[src/rtl/hazard_stall_ctrl_if.sv]
// rtl/hazard_stall_ctrl_if.sv - pipeline-side signal bundle for the ID-stage hazard/stall controller
interface hazard_stall_ctrl_if #(
  parameter int CNT_W = 16
);
  logic [4:0]       IF_ID_Rs;
  logic [4:0]       IF_ID_Rt;
  logic             IF_ID_usesRt;
  logic             IF_ID_branch;
  logic [4:0]       ID_EX_Rdest;
  logic             ID_EX_regW;
  logic             ID_EX_memRead;
  logic [4:0]       EX_MEM_Rd;
  logic             EX_MEM_memRead;
  logic             branch_taken;
  logic             mem_wait;
  logic             pc_write;
  logic             IF_ID_write;
  logic             ID_EX_bubble;
  logic             IF_ID_flush;
  logic             pipe_hold;
  logic             stall_busy;
  logic [CNT_W-1:0] stall_cycles;
  logic [CNT_W-1:0] flush_count;

  modport master (
    output IF_ID_Rs, IF_ID_Rt, IF_ID_usesRt, IF_ID_branch, ID_EX_Rdest, ID_EX_regW,
           ID_EX_memRead, EX_MEM_Rd, EX_MEM_memRead, branch_taken, mem_wait,
    input  pc_write, IF_ID_write, ID_EX_bubble, IF_ID_flush, pipe_hold, stall_busy,
           stall_cycles, flush_count
  );

  modport slave (
    input  IF_ID_Rs, IF_ID_Rt, IF_ID_usesRt, IF_ID_branch, ID_EX_Rdest, ID_EX_regW,
           ID_EX_memRead, EX_MEM_Rd, EX_MEM_memRead, branch_taken, mem_wait,
    output pc_write, IF_ID_write, ID_EX_bubble, IF_ID_flush, pipe_hold, stall_busy,
           stall_cycles, flush_count
  );
endinterface

[src/rtl/hazard_stall_ctrl.sv]
// rtl/hazard_stall_ctrl.sv - ID-stage load-use / branch-operand stall controller with perf counters
// Hazards are detected only in RUN; STALL counts down the committed length without looking at inputs.
module hazard_stall_ctrl #(
  parameter int CNT_W             = 16,
  parameter int LOAD_BRANCH_STALL = 2
) (
  input logic               clk,
  input logic               rst_n,
  hazard_stall_ctrl_if.slave bus
);
  localparam logic [1:0] LBS = 2'(LOAD_BRANCH_STALL);

  typedef enum logic {RUN, STALL} state_t;

  state_t           state_q;
  logic [1:0]       rem_q;
  logic [CNT_W-1:0] stall_cycles_q;
  logic [CNT_W-1:0] flush_count_q;

  logic       match_ex;
  logic       match_mem;
  logic [1:0] haz_n;
  logic       stall_cyc;
  logic       flush_cyc;

  function automatic logic reg_match(input logic [4:0] r, input logic [4:0] rs,
                                     input logic [4:0] rt, input logic uses_rt);
    return (r != 5'd0) && ((r == rs) || (uses_rt && (r == rt)));
  endfunction

  always_comb begin
    match_ex  = reg_match(bus.ID_EX_Rdest, bus.IF_ID_Rs, bus.IF_ID_Rt, bus.IF_ID_usesRt);
    match_mem = reg_match(bus.EX_MEM_Rd, bus.IF_ID_Rs, bus.IF_ID_Rt, bus.IF_ID_usesRt);
    haz_n     = 2'd0;
    if (bus.IF_ID_branch) begin
      // A load in EX feeding an ID branch is the only multi-cycle case.
      if (bus.ID_EX_memRead && match_ex)       haz_n = LBS;
      else if (bus.ID_EX_regW && match_ex)     haz_n = 2'd1;
      else if (bus.EX_MEM_memRead && match_mem) haz_n = 2'd1;
    end else if (bus.ID_EX_memRead && match_ex) begin
      haz_n = 2'd1;
    end
  end

  assign stall_cyc = !bus.mem_wait && ((state_q == STALL) || (haz_n != 2'd0));
  assign flush_cyc = !bus.mem_wait && !stall_cyc && bus.branch_taken;

  assign bus.pc_write     = !bus.mem_wait && !stall_cyc;
  assign bus.IF_ID_write  = !bus.mem_wait && !stall_cyc;
  assign bus.ID_EX_bubble = stall_cyc;
  assign bus.IF_ID_flush  = flush_cyc;
  assign bus.pipe_hold    = bus.mem_wait;
  assign bus.stall_busy   = (state_q == STALL);
  assign bus.stall_cycles = stall_cycles_q;
  assign bus.flush_count  = flush_count_q;

  always_ff @(posedge clk or negedge rst_n) begin
    if (!rst_n) begin
      state_q        <= RUN;
      rem_q          <= 2'd0;
      stall_cycles_q <= '0;
      flush_count_q  <= '0;
    end else begin
      if (!bus.mem_wait) begin
        if (state_q == RUN) begin
          if (haz_n > 2'd1) begin
            state_q <= STALL;
            rem_q   <= haz_n - 2'd1;
          end
        end else if (rem_q == 2'd1) begin
          state_q <= RUN;
          rem_q   <= 2'd0;
        end else begin
          rem_q <= rem_q - 2'd1;
        end
      end
      if (stall_cyc && !(&stall_cycles_q)) stall_cycles_q <= stall_cycles_q + 1'b1;
      if (flush_cyc && !(&flush_count_q))  flush_count_q  <= flush_count_q + 1'b1;
    end
  end
endmodule
[src/flat_wrapper.sv]
// flat-port wrapper written by rule: the top's interface ports become plain ports
module hazard_stall_ctrl_flat 
#(
  parameter int CNT_W             = 16,
  parameter int LOAD_BRANCH_STALL = 2
)
  (clk, rst_n, bus_IF_ID_Rs, bus_IF_ID_Rt, bus_IF_ID_usesRt, bus_IF_ID_branch, bus_ID_EX_Rdest, bus_ID_EX_regW, bus_ID_EX_memRead, bus_EX_MEM_Rd, bus_EX_MEM_memRead, bus_branch_taken, bus_mem_wait, bus_pc_write, bus_IF_ID_write, bus_ID_EX_bubble, bus_IF_ID_flush, bus_pipe_hold, bus_stall_busy, bus_stall_cycles, bus_flush_count);
  hazard_stall_ctrl_if #(.CNT_W(CNT_W)) bus_i ();
  input logic clk;
  input logic rst_n;
  input wire logic [$bits(bus_i.IF_ID_Rs)-1:0] bus_IF_ID_Rs;
  input wire logic [$bits(bus_i.IF_ID_Rt)-1:0] bus_IF_ID_Rt;
  input wire logic [$bits(bus_i.IF_ID_usesRt)-1:0] bus_IF_ID_usesRt;
  input wire logic [$bits(bus_i.IF_ID_branch)-1:0] bus_IF_ID_branch;
  input wire logic [$bits(bus_i.ID_EX_Rdest)-1:0] bus_ID_EX_Rdest;
  input wire logic [$bits(bus_i.ID_EX_regW)-1:0] bus_ID_EX_regW;
  input wire logic [$bits(bus_i.ID_EX_memRead)-1:0] bus_ID_EX_memRead;
  input wire logic [$bits(bus_i.EX_MEM_Rd)-1:0] bus_EX_MEM_Rd;
  input wire logic [$bits(bus_i.EX_MEM_memRead)-1:0] bus_EX_MEM_memRead;
  input wire logic [$bits(bus_i.branch_taken)-1:0] bus_branch_taken;
  input wire logic [$bits(bus_i.mem_wait)-1:0] bus_mem_wait;
  output wire logic [$bits(bus_i.pc_write)-1:0] bus_pc_write;
  output wire logic [$bits(bus_i.IF_ID_write)-1:0] bus_IF_ID_write;
  output wire logic [$bits(bus_i.ID_EX_bubble)-1:0] bus_ID_EX_bubble;
  output wire logic [$bits(bus_i.IF_ID_flush)-1:0] bus_IF_ID_flush;
  output wire logic [$bits(bus_i.pipe_hold)-1:0] bus_pipe_hold;
  output wire logic [$bits(bus_i.stall_busy)-1:0] bus_stall_busy;
  output wire logic [$bits(bus_i.stall_cycles)-1:0] bus_stall_cycles;
  output wire logic [$bits(bus_i.flush_count)-1:0] bus_flush_count;
  assign bus_i.IF_ID_Rs = bus_IF_ID_Rs;
  assign bus_i.IF_ID_Rt = bus_IF_ID_Rt;
  assign bus_i.IF_ID_usesRt = bus_IF_ID_usesRt;
  assign bus_i.IF_ID_branch = bus_IF_ID_branch;
  assign bus_i.ID_EX_Rdest = bus_ID_EX_Rdest;
  assign bus_i.ID_EX_regW = bus_ID_EX_regW;
  assign bus_i.ID_EX_memRead = bus_ID_EX_memRead;
  assign bus_i.EX_MEM_Rd = bus_EX_MEM_Rd;
  assign bus_i.EX_MEM_memRead = bus_EX_MEM_memRead;
  assign bus_i.branch_taken = bus_branch_taken;
  assign bus_i.mem_wait = bus_mem_wait;
  assign bus_pc_write = bus_i.pc_write;
  assign bus_IF_ID_write = bus_i.IF_ID_write;
  assign bus_ID_EX_bubble = bus_i.ID_EX_bubble;
  assign bus_IF_ID_flush = bus_i.IF_ID_flush;
  assign bus_pipe_hold = bus_i.pipe_hold;
  assign bus_stall_busy = bus_i.stall_busy;
  assign bus_stall_cycles = bus_i.stall_cycles;
  assign bus_flush_count = bus_i.flush_count;
  hazard_stall_ctrl #(.CNT_W(CNT_W), .LOAD_BRANCH_STALL(LOAD_BRANCH_STALL)) u_core (.clk(clk), .rst_n(rst_n), .bus(bus_i));
endmodule
[config.mk]
export PLATFORM = asap7
export DESIGN_NAME = hazard_stall_ctrl_flat
export DESIGN_NICKNAME = d
export VERILOG_FILES = /design/src/rtl/hazard_stall_ctrl_if.sv /design/src/rtl/hazard_stall_ctrl.sv /design/src/flat_wrapper.sv
export SDC_FILE = /design/constraint.sdc
export NUM_CORES = 1
export LEC_CHECK = 0
export BUFFER_PORTS_ARGS = -buffer_cell BUFx2_ASAP7_75t_R
export CORE_MARGIN = 3
export CORE_UTILIZATION = 28
export CORNER = BC
export DETAILED_ROUTE_END_ITERATION = 10
export GPL_TIMING_DRIVEN = 0
export PLACE_DENSITY = 0.49
export SLEW_MARGIN = 30
export SYNTH_ARGS = -nofsm -noshare
export SYNTH_HDL_FRONTEND = slang
export SYNTH_SLANG_ARGS = --single-unit
[constraint.sdc]
# times in ps, capacitances in fF
create_clock -name clk -period 300 [get_ports clk]
set_clock_uncertainty 10 [all_clocks]
set_input_delay 30 -clock clk [delete_from_list [all_inputs] [get_ports clk]]
set_output_delay 30 -clock clk [all_outputs]
set_load 2 [all_outputs]
# Yosys cells after proc, flatten, opt, wreduce, memory -nomap -nowiden
# Cells that the tools add are included.
op_classes:
  add_sub_neg: 4
  multipliers: 0
  div_mod_pow: 0
  magnitude_cmp: 1
  n_eq_ne: 5
  shift: 0
  muxes: 11
  bitwise_logic: 1
  n_reduce_logical: 26
op_table:
  columns: ["cell", "count"]
  rows:
  - ["adder 16 x 1 -> 16 bit, second input constant", 2]
  - ["AND reduction 16 bit", 2]
  - ["equality test 5 bit", 4]
  - ["logical AND 1 bit", 12]
  - ["two-way mux 2 bit", 6]
  - ["nonzero test 5 bit", 2]
  - ["two-way mux 1 bit", 5]
  - ["zero test 1 bit", 4]
  - ["nonzero test 2 bit", 2]
  - ["subtractor 2 x 1 -> 2 bit, second input constant", 2]
  - ["logical OR 1 bit", 3]
  - ["equality test 2 x 1 -> 1 bit, second input constant", 1]
  - ["greater-than comparator 2 x 1 -> 1 bit, second input constant", 1]
  - ["AND reduction 2 bit", 1]
  - ["inverter 1 bit", 1]
word_totals:
  ff_bits: 35
  latch_bits: 0
  ramBits: 0
  rom_bits: 0
  inputBits: 29
  elab_cells: 52
  memories: 0

# Longest topological paths before layout
# Gate-level depths: netlist of run 1.
depth:
  depth_word: 16
  mapped_depth: 8
  mapped_depth_nobuf: 7

# Least setup slack after synthesis of run 1
# OpenSTA, ideal clock, no wires.
synth_timing:
  path_kind: "reg2reg"
  start: "register u_core.flush_count_q[1], in the netlist u_core.bus.flush_count[1]"
  end: "register u_core.flush_count_q[1], in the netlist u_core.bus.flush_count[1]"
  setup_time_ps: 15.5
  arrival_time_ps: 237.3
  t_required_ps: 274.5
  slack_ps: 37.2
  path_stages_with_launch: 9
  path_cell_list: "DFFASRHQNx1 OR5x1 OR4x2 OR2x2 OR3x1 OR3x2 BUFx6f AND3x2 XNOR2x1"
synth_via:
  elab_chain_cells: 3
synth_rtl:
  columns: ["element", "line", "text"]
  rows:
  - ["start, declared", "hazard_stall_ctrl.sv:18", "logic [CNT_W-1:0] flush_count_q;"]
  - ["start signal, assigned", "hazard_stall_ctrl.sv:78", "if (flush_cyc && !(&flush_count_q)) flush_count_q <= flush_count_q + 1'b1;"]
  - ["branches (longest 3 deep; another with adder 16 x 1 -> 16 bit)", null, null]
# Parallel ways; which one is timed is not known.
# A chain may end at the register's enable or synchronous reset.

# Worst setup path after layout of run 1
layout_timing:
  start: "register u_core.stall_cycles_q[0], in the netlist u_core.bus.stall_cycles[0]"
  end: "register u_core.stall_cycles_q[9], in the netlist u_core.bus.stall_cycles[9]"
layout_via:
  elab_chain_cells: 3
layout_rtl:
  columns: ["element", "line", "text"]
  rows:
  - ["start, declared", "hazard_stall_ctrl.sv:17", "logic [CNT_W-1:0] stall_cycles_q;"]
  - ["start signal, assigned", "hazard_stall_ctrl.sv:77", "if (stall_cyc && !(&stall_cycles_q)) stall_cycles_q <= stall_cycles_q + 1'b1;"]
  - ["branches (longest 3 deep; another with adder 16 x 1 -> 16 bit)", null, null]
# Parallel ways; which one is timed is not known.

==> results.yml, run 1 <==
run_status:
  status: "completed"
clock_tree:
  tritoncts: "done"
  ctsHoldBuffers: 1
  cts.path.max_buffers: 2
  cts_buffers: 5
  clock_latency_ps: 42
  clk_pin_slew_ps: 19
  htree_levels: 2
  cts.sinks: 35
  post_cts_resize_count: 0
  clockRootBuffer: "BUFx4"
  post-cts-setup-buffers: 0
global_routing:
  grt_use_total: 0.0348
  grt_max_degree: 36
  grt_pass1_wl_mm: 1.26
  grt_use_m2: 0.0680
  m3_usage: 0.0590
  top_usage_layer: "M2"
  grt_pass1_vias: 2393
  grt_remaining_overflow: 0
  m4_usage: 0.0200
yosys:
  synth_ff_type: "DFFASRHQNx1"
  yosys-top-cells-count: "INVx1 (42), DFFASRHQNx1 (35), OR3x1 (20)"
  synth.top_cell.area_share: 0.406
  yosys_register_bits: 35
  yosysUniqueCellTypes: 33
  async_flop_share: 1.00
  synthCells: 224
  yosysSeqAreaShare: 0.406
  yosysWarnings: 1
  synthTopCellsByArea: "DFFASRHQNx1 (41%), XNOR2x2 (9.3%), XOR2x2 (8.8%)"
  postSynthAreaPerCell_sq_um: 0.146
  synth_area_sq_um: 32.7
  synth_most_common_cell: "INVx1"
  synth_top_cell_by_area: "DFFASRHQNx1"
route:
  vias: 2370
  vias_per_cell: 5.77
  wl_per_cell_microns: 1.97
  routed_wl_microns: 809
  drt_first_pass_iters: 4
  ant_nets: 0
  drc: 0
  drt_iter0_drc: 59
sta:
  hold_violations: 0
  slew_headroom: 0.633
  setup_viol: 0
  layout_setup_ws_ps: 13.4
  tns_ps: 0
  finalCriticalPeriod_ps: 287
  fmax_mhz: 3490
  worst_slew_pin_slew_ps: 117
  slew_viol_final: 0
  rsz0062_at_grt: "no"
  finalCritPeriodShare: 0.955
setup_path:
  cp-start-kind: "flop"
  path_cells: "OR4x1, OR5x1, OR3x1, NOR2x1, AO21x1, BUFx3, OR4x1, XNOR2x2"
  worst-path-buf-inv: 1
  reg2reg_from: "u_core.bus.stall_cycles[0]$_DFFE_PN0P_"
  critPathKind: "flop to flop"
  crit_slowest_cell: "DFFASRHQNx1"
  r2r_slack_ps: 13
  crit_top_cell: "OR4x1"
  crit_family: "simple AND/OR/NAND/NOR gates"
  cp.arrival_ps: 304
  endpoint_kind: "flop"
  rr_worst_depth: 8
  max_stage_delay_ps: 58
  cp_max_fo: 10
  regToRegEndpoint: "u_core.bus.stall_cycles[9]$_DFFE_PN0P_"
  cp.required_ps: 318
floorplanning:
  initial_core_util: 0.289
  top_level_ports: 67
  die_y_microns: 16.8
  coreArea_sq_um: 113
  die_x_microns: 16.8
  die_area_sq_um: 282
  rows: 39
power:
  clkPwrFrac: 0.152
  p_comb_frac: 0.415
  internal_power_mw: 0.455
  p_sw_mw: 0.266
  p_leak_nw: 23.5
  irDropWorstVdd_mv: 5.78
  switching_share: 0.369
  finalPower_mw: 0.721
  power.density_nw_per_um2: 17100
  p_seq_frac: 0.433
run:
  maxCapViolCount: 0
finish:
  utilization: 0.372
  final_cells: 411
  drive_gt1_frac: 0.420
  num_antenna_cells: 0
  fillers: 586
  areaGrowthSynthToFinish_pct: 28.7
  fin_nets: 361
place:
  pre_cts_slack_ps: 16.3
  gp_congestion: 0.505
  post-dp-hpwl_microns: 672
  placed_cells: 402
  portBuffers: 66
min_path:
  hold_path_class: "primary input to asynchronous set/reset pin"
through the flow:
step,hold slack (ps),instance area (sq um)
2_1_floorplan,3.10,34.2
3_3_place_gp,29.6,41.3
3_5_place_dp,29.3,41.3
4_1_cts,7.95,42.1
5_1_grt,9.25,42.1
6_report,6.44,42.1
registers in the layout, summed over array words and instances, names as in the netlist:
register,flops
u_core.bus.stall_cycles,16
u_core.rem_q,2
u_core.bus.stall_busy,1
u_core.bus.flush_count,16
cell type report:
class	instances	area, sq um	area share
multi-input cells	139	16.9	0.402
flip-flops and latches	35	13.3	0.315
repair buffers	67	4.88	0.116
well taps	78	2.27	0.0541
inverters	42	1.84	0.0437
tie cells	35	1.53	0.0364
plain buffers	7	0.612	0.0146
clock buffers	6	0.583	0.0139
clock inverters	2	0.146	0.00347
layout by cell type, fill, tap and decap left out, drive strengths merged:
| cell | netlist | layout |
|---|---|---|
| OA33 | 1 | 1 |
| NAND3 | 1 | 1 |
| OR2 | 3 | 3 |
| XOR2 | 18 | 18 |
| OA211 | 1 | 1 |
| AOI21 | 2 | 2 |
| NAND2 | 6 | 6 |
| OA21 | 4 | 4 |
| OR3 | 21 | 21 |
| NOR2 | 7 | 7 |
| AOI211 | 1 | 1 |
| AO21 | 1 | 1 |
| OAI22 | 1 | 1 |
| AND2 | 2 | 2 |
| OA31 | 1 | 1 |
| OAI21 | 3 | 3 |
| OR5 | 6 | 6 |
| AND3 | 11 | 11 |
| DFFASRHQN | 35 | 35 |
| AO22 | 1 | 1 |
| AND4 | 7 | 7 |
| BUF | 7 | 80 |
| XNOR2 | 28 | 28 |
| TIEHI | 1 | 35 |
| OR4 | 13 | 13 |
| INV | 42 | 44 |
cell families (layout without fill, tap and decap cells):
logic type                Yosys count  in the layout  synth area share
other                               1             35           0.00134
DFF                                35             35             0.406
AOI/OAI and AO/OA                  16             16            0.0616
buffers and inverters              49            124            0.0749
and+or+nand+nor                    77             77             0.227
xor gates and xnor gates           46             46             0.230
worst max-delay path by stage:
stage | start | end | slack [ps] | depth (start not counted)
6_report | u_core.bus.stall_cycles[0]$_DFFE_PN0P_ | u_core.bus.stall_cycles[9]$_DFFE_PN0P_ | 13 | 8
5_1_grt | u_core.bus.stall_cycles[0]$_DFFE_PN0P_ | u_core.bus.stall_cycles[7]$_DFFE_PN0P_ | 2 | 8
4_1_cts | u_core.bus.stall_cycles[0]$_DFFE_PN0P_ | u_core.bus.stall_cycles[9]$_DFFE_PN0P_ | 13 | 8
3_5_place_dp | u_core.bus.stall_cycles[0]$_DFFE_PN0P_ | u_core.bus.stall_cycles[9]$_DFFE_PN0P_ | 16 | 8
3_3_place_gp | u_core.bus.stall_cycles[0]$_DFFE_PN0P_ | u_core.bus.stall_cycles[9]$_DFFE_PN0P_ | 17 | 8
2_1_floorplan | u_core.bus.flush_count[1]$_DFFE_PN0P_ | u_core.bus.flush_count[1]$_DFFE_PN0P_ | 37 | 8
per-layer routing:
metal / vias to the layer above / routed length, microns
M7: - / 0
M6: 0 / 0
M5: 0 / 103
M4: 61 / 73
M3: 104 / 339
M2: 1303 / 293
M1: 902 / -
power by group through the flow:
stage	Clock, mW	Sequential (mW)	Combinational, mW
after floorplan	0	0.309	0.212
after global placement	0	0.318	0.305
after detailed placement	0	0.318	0.306
after CTS	0.113	0.313	0.307
after global routing	0.118	0.318	0.320
final	0.110	0.312	0.299
No activity file was read; power rests on OpenSTA's default activity.
==> run 2, diff against run 1 <==
- CORE_UTILIZATION: 28 -> 42
- PLACE_DENSITY: 0.49 -> 0.69
- clock period: 300 -> 250 ps (I/O delays scaled with it)
==> run 2 against run 1 <==
Against the previous run:
- the run now ends with setup timing unresolved
- sequential share of layout area down 1.4 points
- sequential power rose by 13%
- clock power rose by 22%
- setup slack got worse by 23 ps
- critical path type unchanged
- hold slack got worse by 3.6 ps
- non-clock buffer count up 25
- combinational power increased by 46%
- cell area is 4.6% higher
- register-to-register slack worse by 23 ps
- total power rose by 28%
- critical path depth unchanged
- via count grew 4.2%
==> results.yml, run 2 (synthesized netlist as in run 1, its figures left out) <==
place:
  post-dp-hpwl_microns: 640
  gp_congestion: 0.503
  placed_cell_area_sq_um: 40.8
  portBuffers: 66
sta:
  hold_violations: 0
  finalCritPeriodShare: 1.04
  setup_viol: 14
  worst_slew_pin_slew_ps: 116
  tns_ps: -81.8
  layout_setup_ws_ps: -9.22
  whs_ps: 2.81
  rsz0062_at_grt: "yes"
  slew_headroom: 0.636
  slew_viol_final: 0
  fmax_mhz: 3860
  finalCriticalPeriod_ps: 259
global_routing:
  grt_use_total: 0.0436
  grt_pass1_vias: 2427
  grt_max_degree: 36
  grt_pass1_wl_mm: 1.24
  grt_remaining_overflow: 0
finish:
  fin_nets: 386
  num_antenna_cells: 0
  final_cell_mix: "BUFx2 (77), INVx1 (42), DFFASRHQNx1 (35), TIEHIx1 (35), BUFx3 (24)"
  utilization: 0.601
  areaGrowthSynthToFinish_pct: 34.7
  final_area_sq_um: 44.0
  drive_gt1_frac: 0.466
  layout_commonest_cell: "BUFx2"
power:
  p_leak_nw: 26.8
  finalPower_mw: 0.926
  irDropWorstVdd_mv: 5.49
  power.density_nw_per_um2: 21000
setup_path:
  cp_max_fo: 6
  reg2reg_from: "u_core.bus.flush_count[1]$_DFFE_PN0P_"
  cp-startpoint: "u_core.bus.flush_count[1]$_DFFE_PN0P_"
  max_stage_delay_ps: 47
  r2r_slack_ps: -9
  crit_slowest_cell: "DFFASRHQNx1"
  path_cells: "OR5x1, OR4x2, OR2x2, OR3x1, OR3x2, BUFx6f, AND3x1, XNOR2x1"
  cp.arrival_ps: 275
  cp.required_ps: 265
  critPathKind: "flop to flop"
  cp-start-kind: "flop"
  endpoint_kind: "flop"
route:
  wl_per_cell_microns: 1.91
  drt_first_pass_iters: 3
  vias_per_cell: 5.88
  ant_nets: 0
  routed_wl_microns: 803
  drt_iter0_drc: 35
  drc: 0
  vias: 2469
clock_tree:
  cts.sinks: 35
  tritoncts: "done"
  cts.path.max_buffers: 2
  clock_latency_ps: 38
  clockRootBuffer: "BUFx2"
  htree_levels: 2
  clk_pin_slew_ps: 26
  cts_buffers: 5
floorplanning:
  die_y_microns: 14.8
  rows: 31
  die_x_microns: 14.8
  coreArea_sq_um: 73.2
  initial_core_util: 0.446
  top_level_ports: 67
  die_area_sq_um: 220
run_status:
  violations: "setup timing"
  status: "finished with violations"
min_path:
  hold_path_class: "primary input to asynchronous set/reset pin"
run:
  maxCapViolCount: 0
run 2: cell type report:
class | instances | area [sq um]
plain buffers | 7 | 0.671
clock buffers | 7 | 0.671
clock inverters | 1 | 0.0875
fillers | 410 | 29.2
inverters | 42 | 1.84
multi-input cells | 139 | 17.0
flip-flops and latches | 35 | 13.3
well taps | 62 | 1.81
tie cells | 35 | 1.53
repair buffers | 92 | 7.19
run 2: worst paths after layout:
check,end,depth (start not counted)
max in group asynchronous,u_core.bus.stall_cycles[4]$_DFFE_PN0P_,2
worst min register to register,u_core.bus.stall_cycles[15]$_DFFE_PN0P_,1
min in group clk,u_core.rem_q[1]$_DFFE_PN0P_,4
worst max register to register,u_core.bus.flush_count[13]$_DFFE_PN0P_,8
worst min-delay path,u_core.bus.flush_count[2]$_DFFE_PN0P_,2
worst max-delay path,u_core.bus.flush_count[13]$_DFFE_PN0P_,8
run 2: worst max-delay path, delay by kind of cell (launching register included):
family | cells | cell delay, ps
buffers and inverters | 1 | 18
DFF | 1 | 47
xor gates and xnor gates | 1 | 9
and+or+nand+nor | 6 | 160
run 2: power by group:
| part | switching [mW] | total (mW) | internal [mW] | leakage [nW] |
|---|---|---|---|---|
| combinational | 0.197 | 0.437 | 0.240 | 22.0 |
| sequential | 0.0615 | 0.354 | 0.293 | 4.24 |
| clock | 0.0728 | 0.134 | 0.0615 | 0.554 |
run 2: metal layers:
| layer | routed length (microns) | track usage | vias up |
|---|---|---|---|
| M1 | - | - | 951 |
| M2 | 258 | 0.0800 | 1299 |
| M3 | 343 | 0.0766 | 148 |
| M4 | 100 | 0.0274 | 59 |
| M5 | 100 | 0.0326 | 6 |
| M6 | 0 | 0 | 6 |
| M7 | 0 | 0 | - |
run 2: metrics by stage:
stage,instances,setup WS [ps]
2_1_floorplan,258,-11.7
3_3_place_gp,386,-28.9
3_5_place_dp,386,-28.9
4_1_cts,415,-8.05
5_1_grt,420,-15.2
6_report,420,-9.22
run 2: timing repair:
action	4_1_cts	5_1_grt
hold endpoints to repair	35	0
endpoints found under the setup margin	30	24
pin swaps	9	10
hold buffers	1	0
setup buffers	19	4
gates resized for setup	4	4
gates cloned	1	1
==> run 3, diff against run 2 <==
- CORE_MARGIN: 3 -> 0.75
- SKIP_LAST_GASP: default -> 1
==> run 3 against run 2 <==
Against the previous run:
- the run still ends with setup timing unresolved
- non-clock buffer count decreased by 8
- sequential cell count did not move
- sequential share of layout area grew 0.45 points
- combinational power decreased by 4%
- total power down 1.5%
- sequential power is essentially flat
- core utilization fell by 3.1 points
- critical path depth unchanged
- fmax decreased by 1.7%
==> results.yml, run 3 (synthesized netlist as in run 1, its figures left out) <==
run_status:
  status: "finished with violations"
  violations: "setup timing"
route:
  drc: 0
  dr_wl_m3_microns: 313
  drt_iter0_drc: 43
  routed-wl-m4_microns: 58
  vias: 2501
  wl_m2_microns: 231
  ant_nets: 0
  vias_per_cell: 6.04
  drt_first_pass_iters: 2
  routed_wl_microns: 640
  wl_per_cell_microns: 1.55
place:
  post-dp-hpwl_microns: 488
  pre_cts_slack_ps: -29.9
  portBuffers: 66
  gp_congestion: 0.519
setup_path:
  endpoint_kind: "flop"
  cp-start-kind: "flop"
  cp_max_fo: 6
  cp.required_ps: 265
  cp.arrival_ps: 278
  critPathKind: "flop to flop"
sta:
  whs_ps: 4.11
  layout_setup_ws_ps: -13.6
  slew_headroom: 0.643
  finalCriticalPeriod_ps: 264
  finalCritPeriodShare: 1.05
  hold_violations: 0
  setup_viol: 18
  worst_slew_pin_slew_ps: 114
  fmax_mhz: 3790
  rsz0062_at_grt: "yes"
  tns_ps: -133
  slew_viol_final: 0
finish:
  num_antenna_cells: 0
  multi_input_comb_area_sq_um: 17.0
  layout_commonest_cell: "BUFx2"
  fillers: 428
  areaGrowthSynthToFinish_pct: 32.7
  utilization: 0.570
  seq_area_sq_um: 13.3
  drive_gt1_frac: 0.454
  fin_nets: 378
  final_cell_mix: "BUFx2 (77), INVx1 (42), DFFASRHQNx1 (35), TIEHIx1 (35), OR3x1 (20)"
power:
  irDropWorstVdd_mv: 5.81
  power.density_nw_per_um2: 21000
  p_leak_nw: 25.8
run:
  maxCapViolCount: 0
clock_tree:
  clock_latency_ps: 38
  clockRootBuffer: "BUFx2"
  clk_pin_slew_ps: 26
  htree_levels: 2
  tritoncts: "done"
  cts.sinks: 35
  cts_buffers: 5
  cts.path.max_buffers: 2
global_routing:
  grt_pass1_wl_mm: 1.06
  top_usage_layer: "M2"
  m3_usage: 0.149
  grt_use_total: 0.0743
  grt_use_m2: 0.161
  grt_remaining_overflow: 0
  grt_pass1_vias: 2407
  grt_max_degree: 36
  m4_usage: 0.0243
floorplanning:
  coreArea_sq_um: 76.0
  die_area_sq_um: 107
  top_level_ports: 67
  die_x_microns: 10.3
  initial_core_util: 0.430
  die_y_microns: 10.3
  rows: 32
min_path:
  hold_path_class: "primary input to asynchronous set/reset pin"
run 3: changes by cell type in the layout (fill, tap and decap cells not counted):
cell   change
BUFx3      -8
run 3: metrics by stage:
step | power (mW) | instances | area, sq um
3_3_place_gp | 0.734 | 388 | 40.9
6_report | 0.912 | 414 | 43.4
4_1_cts | 0.911 | 411 | 43.0
5_1_grt | 0.946 | 414 | 43.4
2_1_floorplan | 0.625 | 258 | 34.2
3_5_place_dp | 0.738 | 388 | 40.9
run 3: final cells by class:
class	instances	share of cell area
buffer	7	0.0155
clock buffer	7	0.0155
clock inverter	1	0.00202
inverter	42	0.0424
multi-input combinational	139	0.391
sequential	35	0.306
tap	64	0.0430
tie	35	0.0353
timing repair buffer	84	0.150
run 3: report_power, final:
| part | total [mW] | internal (mW) | switching [mW] |
|---|---|---|---|
| sequential | 0.356 | 0.293 | 0.0635 |
| clock | 0.135 | 0.0616 | 0.0734 |
| combinational | 0.420 | 0.231 | 0.189 |
run 3: path summary, 6_finish.rpt:
path                       slack [ps]                                      end  cells after the start                                     from
setup reg to reg                  -14    u_core.bus.flush_count[8]$_DFFE_PN0P_                      8    u_core.bus.flush_count[4]$_DFFE_PN0P_
min in group clk                    7              u_core.rem_q[1]$_DFFE_PN0P_                      4                         bus_IF_ID_branch
hold reg to reg                    31  u_core.bus.stall_cycles[15]$_DFFE_PN0P_                      1  u_core.bus.stall_cycles[15]$_DFFE_PN0P_
hold / removal                      4   u_core.bus.stall_cycles[6]$_DFFE_PN0P_                      2                                    rst_n
setup / recovery                  -14    u_core.bus.flush_count[8]$_DFFE_PN0P_                      8    u_core.bus.flush_count[4]$_DFFE_PN0P_
max in group asynchronous         201   u_core.bus.flush_count[11]$_DFFE_PN0P_                      2                                    rst_n
run 3: timing repair:
item	in CTS	in global routing
pin swaps	6	7
resized for setup	4	3
gates cloned	1	1
hold buffers	1	0
endpoints found under the setup margin	29	24
hold endpoints to repair	35	0
setup buffers	13	2
run 3: layer usage:
metal	vias up	share of wire
M7	-	0
M6	0	0
M5	0	0.056
M4	46	0.091
M3	172	0.49
M2	1346	0.36
M1	937	-
run 3: worst max-delay path, stage by stage, from the launching register on:
cell and delay, ps:
DFFASRHQNx1 54, OR5x1 35, OR4x2 33, OR2x2 19
OR3x1 22, OR3x2 32, BUFx6f 18, AND3x1 15
XNOR2x1 9
